**src/rtl/neq_seq_pkg.sv**
```systemverilog
// Shared types for the word-serial inequality sequencer.
package neq_seq_pkg;

  typedef enum logic [1:0] {
    IDLE    = 2'd0,
    COMPARE = 2'd1,
    DONE    = 2'd2
  } neq_seq_state_e;

endpackage

```
**src/rtl/neq_compare_sequencer_logical_neq.sv**
```systemverilog
// N-bit inequality unit; MODEL selects the coding style of an identical function.
module LogicalNEQ #(
  parameter string       MODEL = "Structural",
  parameter int unsigned N     = 8
) (
  input  logic [N-1:0] a,
  input  logic [N-1:0] b,
  output logic         c
);

  generate
    if (MODEL == "Behavioral") begin : g_beh
      always_comb begin
        c = 1'b0;
        for (int i = 0; i < int'(N); i++) begin
          if (a[i] != b[i]) c = 1'b1;
        end
      end
    end else if (MODEL == "DataFlow") begin : g_df
      assign c = |(a ^ b);
    end else begin : g_str
      logic [N-1:0] diff;
      for (genvar i = 0; i < int'(N); i++) begin : g_bit
        xor u_xor (diff[i], a[i], b[i]);
      end
      assign c = |diff;
    end
  endgenerate

endmodule

```
**src/rtl/neq_compare_sequencer.sv**
```systemverilog
// Streams captured operands one word per cycle through a shared LogicalNEQ and
// reports overall inequality plus the lowest mismatching word index.
module neq_compare_sequencer
  import neq_seq_pkg::*;
#(
  parameter string       MODEL      = "Structural",
  parameter int unsigned N          = 8,
  parameter int unsigned WORDS      = 4,
  parameter bit          EARLY_EXIT = 1'b1,
  localparam int unsigned IDX_W     = (WORDS > 1) ? $clog2(WORDS) : 1
) (
  input  logic               clk,
  input  logic               rst,
  input  logic               start_valid,
  output logic               start_ready,
  input  logic [WORDS*N-1:0] a_vec,
  input  logic [WORDS*N-1:0] b_vec,
  output logic               busy,
  output logic               done_valid,
  input  logic               done_ready,
  output logic               neq,
  output logic [IDX_W-1:0]   first_idx
);

  neq_seq_state_e            state_q, state_d;
  logic [WORDS-1:0][N-1:0]   a_q, b_q;
  logic [N-1:0]              word_a, word_b;
  logic [IDX_W-1:0]          idx_q, first_q;
  logic                      neq_q;
  logic                      word_neq;
  logic                      last_word;
  logic                      stop_scan;
  logic                      accept;

  // Current word of the captured operands; a single-word operand needs no mux.
  generate
    if (WORDS == 1) begin : g_one
      assign word_a = a_q[0];
      assign word_b = b_q[0];
    end else begin : g_many
      assign word_a = a_q[idx_q];
      assign word_b = b_q[idx_q];
    end
  endgenerate

  LogicalNEQ #(.MODEL(MODEL), .N(N)) u_LogicalNEQ (
    .a (word_a),
    .b (word_b),
    .c (word_neq)
  );

  assign last_word = (idx_q == IDX_W'(WORDS - 1));
  assign stop_scan = last_word || (word_neq && EARLY_EXIT);
  assign accept    = (state_q == IDLE) && start_valid;

  always_ff @(posedge clk or posedge rst) begin
    if (rst) state_q <= IDLE;
    else     state_q <= state_d;
  end

  always_comb begin
    state_d = state_q;
    unique case (state_q)
      IDLE:    if (start_valid) state_d = COMPARE;
      COMPARE: if (stop_scan)   state_d = DONE;
      DONE:    if (done_ready)  state_d = IDLE;
      default:                  state_d = IDLE;
    endcase
  end

  always_comb begin
    start_ready = (state_q == IDLE);
    busy        = (state_q != IDLE);
    done_valid  = (state_q == DONE);
  end

  // Operand capture, scan index and sticky first-mismatch result.
  always_ff @(posedge clk or posedge rst) begin
    if (rst) begin
      a_q     <= '0;
      b_q     <= '0;
      idx_q   <= '0;
      neq_q   <= 1'b0;
      first_q <= '0;
    end else if (accept) begin
      a_q     <= a_vec;
      b_q     <= b_vec;
      idx_q   <= '0;
      neq_q   <= 1'b0;
      first_q <= '0;
    end else if (state_q == COMPARE) begin
      if (word_neq && !neq_q) begin
        neq_q   <= 1'b1;
        first_q <= idx_q;
      end
      if (!stop_scan) idx_q <= idx_q + IDX_W'(1);
    end
  end

  assign neq       = neq_q;
  assign first_idx = first_q;

endmodule

```
**config.mk**
```make
export PLATFORM = ihp-sg13g2
export DESIGN_NAME = neq_compare_sequencer
export DESIGN_NICKNAME = d
export VERILOG_FILES = /design/src/rtl/neq_seq_pkg.sv /design/src/rtl/neq_compare_sequencer_logical_neq.sv /design/src/rtl/neq_compare_sequencer.sv
export SDC_FILE = /design/constraint.sdc
export NUM_CORES = 1
export LEC_CHECK = 0
export BUFFER_PORTS_ARGS = -buffer_cell sg13g2_buf_4
export CAP_MARGIN = 25
export CORE_ASPECT_RATIO = 0.5
export CORE_MARGIN = 18
export CORE_UTILIZATION = 30
export CTS_CLUSTER_DIAMETER = 120
export DETAILED_ROUTE_END_ITERATION = 8
export PLACE_DENSITY_LB_ADDON = 0.15
export SYNTH_ARGS = -nofsm -noshare
export SYNTH_HDL_FRONTEND = slang
export SYNTH_SLANG_ARGS = --single-unit
```
**constraint.sdc**
```tcl
create_clock -name clk -period 2.1 [get_ports clk]
set_input_delay 0.105 -clock clk [delete_from_list [all_inputs] [get_ports clk]]
set_output_delay 0.105 -clock clk [all_outputs]
set_load 0.01 [all_outputs]
```
==> results.yml, run 1 <==
logic_synthesis:
  synth_area_leaders: "dfrbpq_1, mux2_1, mux4_1"
  synth_fp_nets: 265
  synth.ff_latch_count: 71
  post_synth_mux_area_share_pct: 31.4
  ys.warnings.count: 1
  synth_seq_area_share_pct: 59.8
  synthMostInstantiatedCell: "dfrbpq_1"
  top_cell_type_s_share_of_synthesized_area_pct: 59.8
  synth_xor_xnor_area_share_pct: 2.00
  post_synthesis_compound_gate_area_fraction_pct: 0.687
  avgSynthCellArea_um2: 29.5
  post_synth_num_cell_types: 21
  dominantRegCellSynth: "dfrbpq_1"
  yosys.area.top_type: "dfrbpq_1"
  mappedNetlistArea_um2: 5810
  combinational_family_with_the_most_area_after_synthesis: "multiplexers"
  synthesis.instances: 197
  synth_simple_gate_area_share_pct: 2.68
  synthTopCellsByCount: "dfrbpq_1, mux2_1, mux4_1"
routing:
  routed_wire_per_std_cell_um: 30.9
  routed-wl-metal3_um: 4870
  remaining_drc_errors: 0
  route.metal4.wl_um: 0
  route.layer.metal2.wl_um: 6490
  route.antenna.remaining_nets: 0
  vias: 2065
  final_routed_wirelength_across_all_metal_layers_um: 11400
  via_per_inst: 5.61
  drt_first_pass_iters: 4
  first_iter_violations: 75
placed_design:
  dpl_cell_area_um2: 6900
  post-dp-hpwl_um: 8650
  routabilityCongestion: 0.481
  placement.setup.worst_slack_ps: 325
  io_buffer_count: 73
critical_path:
  end_kind: "flop"
  critical_path_maximum_fanout: 8
  path_class: "reg2reg"
  cp.required_ps: 2270
  crit_arrival_ps: 1950
  timing.critical_path.from_type: "flop"
floorplanning:
  starting_utilization_of_the_core_area_pct: 31.3
  io_pins: 74
  fp.dieH_um: 134
  core_um2: 18600
  floorplan.tapcells: 0
  die_area_um2: 31300
  die_x_um: 233
  rows: 25
cells_and_area:
  stdcell_area_um2: 8630
  post-route-util_pct: 46.5
  layout-area-overhead-vs-synth_pct: 48.5
  n_antenna_cell: 0
  finalNetCount: 429
  proportion_of_layout_cells_with_a_drive_suffix_above_1_pct: 26.1
clock_network:
  ctsResizeCount: 0
  clock_pin_slew_worst_setup_and_hold_paths_ps: 30
  clk_latency_ps: 290
  tritoncts_buffers: 17
  cts_max_path_buffers: 2
  cts_root_buf: "buf_8"
  cts_tree: "done"
  htreeDepth: 4
  clock_sink_count: 71
global_routing:
  first_global_vias: 2488
  gr-total-overflow: 0
  grt_pass1_wl_um: 17600
  grt_max_degree: 17
  all_layer_gr_usage_pct: 5.08
  antenna_found_initial: 0
sta:
  timing.final.crit_period_ps: 1780
  total_negative_setup_slacks_ps: 0
  part_of_the_cycle_the_worst_path_needs_pct: 84.8
  timing.final.max_slew_violations: 0
  setup_repair_after_global_routing_missed_its_margin: "false"
  maxClockFrequency_mhz: 561
  fin_ws_ps: 319
  clock-skew-final_ps: 4.93
  max_slew_margin_pct: 89.9
  report.final.hold_viol_count: 0
  drv_fanout: 1
  timing.final.setup_violations: 0
  worst_max_slew_pin_slew_ps: 254
power:
  p_leak_nw: 708
  vdd_drop_max_mv: 4.95
  powerDensity_nw_per_um2: 658
outcome:
  run_status: "complete, but fails checks"
  failed_checks: "fanout limit"
worst_hold_path:
  holdCritPathClass: "in2reg"
job:
  max-cap-violations: 0
metal layers:
layer,track usage [%],part of all wire (%),vias to the layer above
Metal5,0,0,-
Metal3,8.32,43,0
Metal4,0,0,0
Metal2,12.5,57,932
Metal1,-,-,1133
worst max-delay path, stage by stage (launching register included):
cell and delay (ps):
dfrbpq_1 290, buf_4 210, mux4_1 260, xnor2_1 140, nand4_1 260, o21ai_1 280
mux2_2 230
sequential cells by signal (all words and copies together), names as in the netlist:
name       cells
first_idx      2
idx_q          2
neq            1
state_q        2
b_q           32
a_q           32
final cells by class:
class                           instances  area [um2]
Clock buffer                           17         749
Clock inverter                          9        49.0
Fill cell                            1030        9920
Inverter                                4        21.8
Multi-Input combinational cell        111        2140
Sequential cell                        71        3480
Timing Repair Buffer                  156        2200
report_power, final:
| group | switching, mW | internal, mW | total (mW) |
|---|---|---|---|
| combinational | 0.358 | 0.771 | 1.13 |
| sequential | 0.242 | 2.70 | 2.94 |
| clock | 0.461 | 1.15 | 1.61 |
| total | 1.06 | 4.62 | 5.68 |
cells in the final DEF (no fill, tap or decap), drive strengths merged:
cell         instances
xnor2                8
nand4                2
nand2b               2
a21o                 1
and2                 5
buf                116
or2                  1
nor4                 1
mux4                16
mux2                67
a21oi                1
dlygate4sd3         57
inv                 13
nor2b                1
nor2                 3
nand2                1
dfrbpq              71
o21ai                2
metrics by stage:
step	hold WS (ps)	power [mW]	std cells
5_1_grt	0.621	5.93	368
3_5_place_dp	300	4.03	285
3_3_place_gp	301	4.04	285
2_1_floorplan	230	3.68	197
6_report	14.9	5.68	368
4_1_cts	0.125	5.74	360
final timing paths:
kind,slack [ps],start,end,cells past startpoint
min in group asynchronous,210,rst,a_q[25],2
max in group asynchronous,1430,rst,a_q[2],4
worst min register to register,320,b_q[25],b_q[25],1
worst max-delay path,320,idx_q[0],first_idx[0],6
worst max register to register,320,idx_q[0],first_idx[0],6
worst min-delay path,10,a_vec[29],a_q[29],2
cell families (layout without fill, tap and decap cells):
group / count (synthesis) / in the layout
AND/OR/NAND/NOR: 16 / 16
buffers and inverters: 15 / 186
AO/OA/AOI/OAI: 4 / 4
XOR/XNOR: 8 / 8
flip-flops: 71 / 71
multiplexers: 83 / 83
what timing repair did:
item,4_1_cts,5_1_grt
endpoints found under the hold margin,49,8
setup buffers,0,0
hold buffers,49,8
No activity file was read; power rests on OpenSTA's default activity.
==> run 2, diff against run 1 <==
==> constraint.sdc (replaced) <==
create_clock -name clk -period 1.7 [get_ports clk]
set_input_delay 0.085 -clock clk [delete_from_list [all_inputs] [get_ports clk]]
set_output_delay 0.085 -clock clk [all_outputs]
set_load 0.01 [all_outputs]
==> run 2 against run 1 <==
Effect of this change:
- the run still ends with fanout limit unresolved
- wire length shrank 1.0%
- flip-flop and latch count unchanged
- clock-buffer cell count did not move
- first-iteration DRC count increased by 24%
- utilization is 1.0 points higher
- via count increased by 0.73%
- worst hold slack better by 90 ps
- critical path type unchanged
- critical endpoint is now idx_q[0]
- highest routed layer is now Metal4
==> results.yml, run 2 (synthesis results as in run 1) <==
critical_path:
  cp_top_family: "multiplexers"
  crit_path_cell_trace: "buf_4 -> mux4_1 -> xnor2_1 -> nand4_1 -> nor4_2 -> mux2_1"
  crit_slowest_cell: "mux4_1"
  ff2ff_setup_slack_ps: 120
  end_kind: "flop"
  crit_path_max_incr_delay_ps: 260
  crit_buf_inv: 1
  crit_arrival_ps: 1750
  cp.required_ps: 1870
  timing.critical_path.from_type: "flop"
  worst_r2r_path_depth: 6
  timing.rr.start: "idx_q[0]"
  path_class: "reg2reg"
  crit-reg2reg-capture: "idx_q[0]"
  critical_path_maximum_fanout: 8
  setup_crit_start: "idx_q[0]"
routing:
  first_iter_violations: 93
  via_per_inst: 5.50
  vias: 2080
  drt_first_pass_iters: 4
  route.layer.metal2.wl_um: 6330
  route.antenna.remaining_nets: 0
  final_routed_wirelength_across_all_metal_layers_um: 11200
  routed-wl-metal3_um: 4880
  route.metal4.wl_um: 31
  remaining_drc_errors: 0
  routed_wire_per_std_cell_um: 29.7
floorplanning:
  rows: 25
  core_um2: 18600
  fp.dieH_um: 134
  starting_utilization_of_the_core_area_pct: 31.3
  io_pins: 74
  floorplan.tapcells: 0
  die_area_um2: 31300
  die_x_um: 233
clock_network:
  cts_root_buf: "buf_8"
  clock_sink_count: 71
  ctsResizeCount: 0
  cts_tree: "done"
  clock_pin_slew_worst_setup_and_hold_paths_ps: 30
  clk_latency_ps: 290
  tritoncts_buffers: 17
  htreeDepth: 4
  cts_max_path_buffers: 2
cells_and_area:
  layout-area-overhead-vs-synth_pct: 51.7
  reg_top3: "a_q x32, b_q x32"
  layout.cells.most_common: "buf_4"
  non_filler_cells_in_the_finished_layout: 378
  proportion_of_layout_cells_with_a_drive_suffix_above_1_pct: 26.7
  finalNetCount: 439
  layout_common_cells: "buf_4, dfrbpq_1, mux2_1"
  n_antenna_cell: 0
  post-route-util_pct: 47.6
sta:
  fin_ws_ps: 119
  max_slew_margin_pct: 89.7
  timing.final.max_slew_violations: 0
  timing.final.crit_period_ps: 1580
  maxClockFrequency_mhz: 633
  worst_max_slew_pin_slew_ps: 259
  timing.final.setup_violations: 0
  total_negative_setup_slacks_ps: 0
  drv_fanout: 1
  clock-skew-final_ps: 3.02
  report.final.hold_viol_count: 0
  part_of_the_cycle_the_worst_path_needs_pct: 93.0
  setup_repair_after_global_routing_missed_its_margin: "false"
  worst_hold_slack_ps: 105
global_routing:
  grt_pass1_wl_um: 17700
  grt_max_degree: 17
  all_layer_gr_usage_pct: 5.10
  antenna_found_initial: 0
  gr-total-overflow: 0
  first_global_vias: 2532
job:
  max-cap-violations: 0
placed_design:
  routabilityCongestion: 0.485
  post-dp-hpwl_um: 8810
  io_buffer_count: 73
  placement.setup.worst_slack_ps: 129
  dp.cells: 287
outcome:
  run_status: "complete, but fails checks"
  failed_checks: "fanout limit"
worst_hold_path:
  holdCritPathClass: "in2async"
power:
  vdd_drop_max_mv: 16.5
  powerDensity_nw_per_um2: 796
  p_leak_nw: 699
## run 2: changes by cell type in the layout (fill, tap and decap cells not counted)
cell and change:
buf_1 -3, buf_8 +2, buf_4 +1, buf_2 +2
dlygate4sd3_1 +8
## run 2: final cells by class
cell class                      count  area [um2]
Fill cell                        1022        9730
Inverter                            4        21.8
Clock inverter                      9        49.0
Clock buffer                       17         749
Timing Repair Buffer              166        2380
Multi-Input combinational cell    111        2140
Sequential cell                    71        3480
## run 2: what timing repair did
action                    in CTS  in global routing
setup buffers                  0                  0
hold endpoints to repair      65                  0
hold buffers                  65                  0
## run 2: how the worst max path moves through the flow
stage	end	depth (start not counted)
after detailed placement	idx_q[0]	6
final	idx_q[0]	6
after global placement	idx_q[0]	6
after CTS	first_idx[0]	6
after floorplan	a_q[0]	1
after global routing	first_idx[0]	6
## run 2: metrics by stage
| step | area, um2 | power (mW) |
|---|---|---|
| 6_report | 8820 | 7.03 |
| 5_1_grt | 8820 | 7.34 |
| 4_1_cts | 8820 | 7.11 |
| 3_5_place_dp | 6960 | 5.00 |
| 3_3_place_gp | 6960 | 5.01 |
| 2_1_floorplan | 5810 | 4.54 |
## run 2: report_power, final
group          internal [mW]  switching, mW
sequential              3.33          0.289
combinational          0.970          0.455
clock                   1.42          0.561
total                   5.72           1.30
## run 2: per-layer routing
| layer | part of all wire (%) | up-vias | global-route usage (%) |
|---|---|---|---|
| Metal3 | 43 | 6 | 8.31 |
| Metal5 | 0 | - | 0 |
| Metal4 | 0.28 | 0 | 0 |
| Metal2 | 56 | 914 | 12.7 |
| Metal1 | - | 1160 | - |
==> run 3, diff against run 2 <==
--- a/config.mk
+++ b/config.mk
@@ -13,6 +13,7 @@
 export CTS_CLUSTER_DIAMETER = 120
 export DETAILED_ROUTE_END_ITERATION = 8
 export PLACE_DENSITY_LB_ADDON = 0.15
+export RECOVER_POWER = 100
 export SYNTH_ARGS = -nofsm -noshare
 export SYNTH_HDL_FRONTEND = slang
 export SYNTH_SLANG_ARGS = --single-unit
==> constraint.sdc (replaced) <==
create_clock -name clk -period 1.4 [get_ports clk]
set_input_delay 0.07 -clock clk [delete_from_list [all_inputs] [get_ports clk]]
set_output_delay 0.07 -clock clk [all_outputs]
set_load 0.01 [all_outputs]
==> run 3 against run 2 <==
Effect of this change:
- the flow finishes with violations (fanout limit, setup timing)
- clock power increased by 23%
- largest cell class unchanged
- register-to-register slack got worse by 170 ps
- largest power group unchanged
- global-route usage increased by 0.17 points
- sequential power grew 22%
==> results.yml, run 3 (synthesis results as in run 1) <==
sta:
  worst_hold_slack_ps: 104
  max_slew_margin_pct: 90.1
  fin_ws_ps: -54.2
  timing.final.crit_period_ps: 1450
  clock-skew-final_ps: 9.35
  timing.final.max_slew_violations: 0
  worst_max_slew_pin_slew_ps: 249
  timing.final.setup_violations: 6
  setup_repair_after_global_routing_missed_its_margin: "true"
  total_negative_setup_slacks_ps: -164
  report.final.hold_viol_count: 0
  drv_fanout: 1
  maxClockFrequency_mhz: 688
  part_of_the_cycle_the_worst_path_needs_pct: 104
floorplanning:
  rows: 25
  die_x_um: 233
  fp.dieH_um: 134
  core_um2: 18600
  floorplan.tapcells: 0
  die_area_um2: 31300
  starting_utilization_of_the_core_area_pct: 31.3
  io_pins: 74
outcome:
  failed_checks: "fanout limit, setup timing"
  run_status: "complete, but fails checks"
placed_design:
  dpl_cell_area_um2: 7050
  routabilityCongestion: 0.481
  io_buffer_count: 73
  post-dp-hpwl_um: 8850
power:
  power_report.internal_total_mw: 6.95
  power_frac_clock_pct: 28.4
  report.power.total_mw: 8.56
  total_switching_power_mw: 1.61
  vdd_drop_max_mv: 25.7
  seqPwrFrac_pct: 51.4
  powerDensity_nw_per_um2: 960
  p_comb_share_pct: 20.2
  power.switching_fraction_pct: 18.8
  p_leak_nw: 699
critical_path:
  cp.required_ps: 1570
  end_kind: "flop"
  timing.critical_path.from_type: "flop"
  path_class: "reg2reg"
  crit_arrival_ps: 1620
  critical_path_maximum_fanout: 3
routing:
  via_per_inst: 5.60
  route.antenna.remaining_nets: 0
  first_iter_violations: 75
  final_routed_wirelength_across_all_metal_layers_um: 11600
  drt_first_pass_iters: 4
  routed_wire_per_std_cell_um: 30.0
  remaining_drc_errors: 0
  vias: 2167
global_routing:
  gr-total-overflow: 0
  all_layer_gr_usage_pct: 5.27
  antenna_found_initial: 0
  grt_max_degree: 17
  first_global_vias: 2659
  grt_pass1_wl_um: 18300
job:
  max-cap-violations: 0
cells_and_area:
  post-route-util_pct: 48.0
  regArea_um2: 3480
  fill_cells: 1003
  finalNetCount: 448
  reg_top3: "a_q x32, b_q x32"
  proportion_of_layout_cells_with_a_drive_suffix_above_1_pct: 25.3
  multi_input_comb_area_um2: 2140
  layout-area-overhead-vs-synth_pct: 53.3
  layout.cells.most_common: "dfrbpq_1"
  n_antenna_cell: 0
  layout_common_cells: "dfrbpq_1, mux2_1, buf_4"
  stdcell_area_um2: 8910
clock_network:
  tritoncts_buffers: 17
  cts_tree: "done"
  clock_sink_count: 71
  clk_latency_ps: 300
  clock_pin_slew_worst_setup_and_hold_paths_ps: 30
  htreeDepth: 4
  cts_max_path_buffers: 2
  cts_root_buf: "buf_8"
worst_hold_path:
  holdCritPathClass: "in2reg"
[run 3: what timing repair did]
action	4_1_cts	5_1_grt
gates resized for setup	4	1
endpoints found under the hold margin	65	0
hold buffers	65	0
setup buffers	2	1
endpoints found under the setup margin	6	7
pin swaps	5	4
[run 3: worst paths after layout]
check | from | to | slack, ps | cells past startpoint
max | idx_q[0] | state_q[1] | -50 | 9
min | start_valid | neq | 100 | 3
max reg2reg | idx_q[0] | state_q[1] | -50 | 9
min reg2reg | a_q[17] | a_q[17] | 320 | 1
max in group asynchronous | rst | b_q[13] | 600 | 4
min in group asynchronous | rst | a_q[2] | 250 | 2
[run 3: stage by stage]
step	instances	setup WS, ps
2_1_floorplan	197	37.8
3_3_place_gp	293	-69.5
3_5_place_dp	293	-110
4_1_cts	386	-87.5
5_1_grt	387	-148
6_report	387	-54.2
[run 3: critical path: stages (launching register included)]
cell and delay [ps]:
dfrbpq_2 220, buf_2 140, mux4_1 250, xnor2_1 80, nand4_1 120, buf_2 110, nor4_2 170, buf_2 130
buf_1 70, o21ai_1 40
[run 3: power by group through the flow]
stage               Sequential [mW]  Clock [mW]  Combinational (mW)
floorplan                      4.27           0                1.24
global placement               4.48           0                1.64
detailed placement             4.44           0                1.66
CTS                            4.42        2.47                1.81
global route                   4.49        2.56                1.90
finish                         4.40        2.43                1.73
[run 3: per-layer routing]
| layer | routed length, um | vias up | global-route usage [%] | part of all wire, % |
|---|---|---|---|---|
| Metal5 | 0 | - | 0 | 0 |
| Metal4 | 10 | 0 | 0 | 0.086 |
| Metal3 | 5140 | 4 | 8.63 | 44 |
| Metal2 | 6460 | 999 | 13.0 | 56 |
| Metal1 | - | 1164 | - | - |
[run 3: final cells by class]
type	count	area share, %
inverter	4	0.244
clock inverter	9	0.550
sequential	71	39.0
multi-input combinational	111	24.0
clock buffer	17	8.41
timing repair buffer	175	27.8
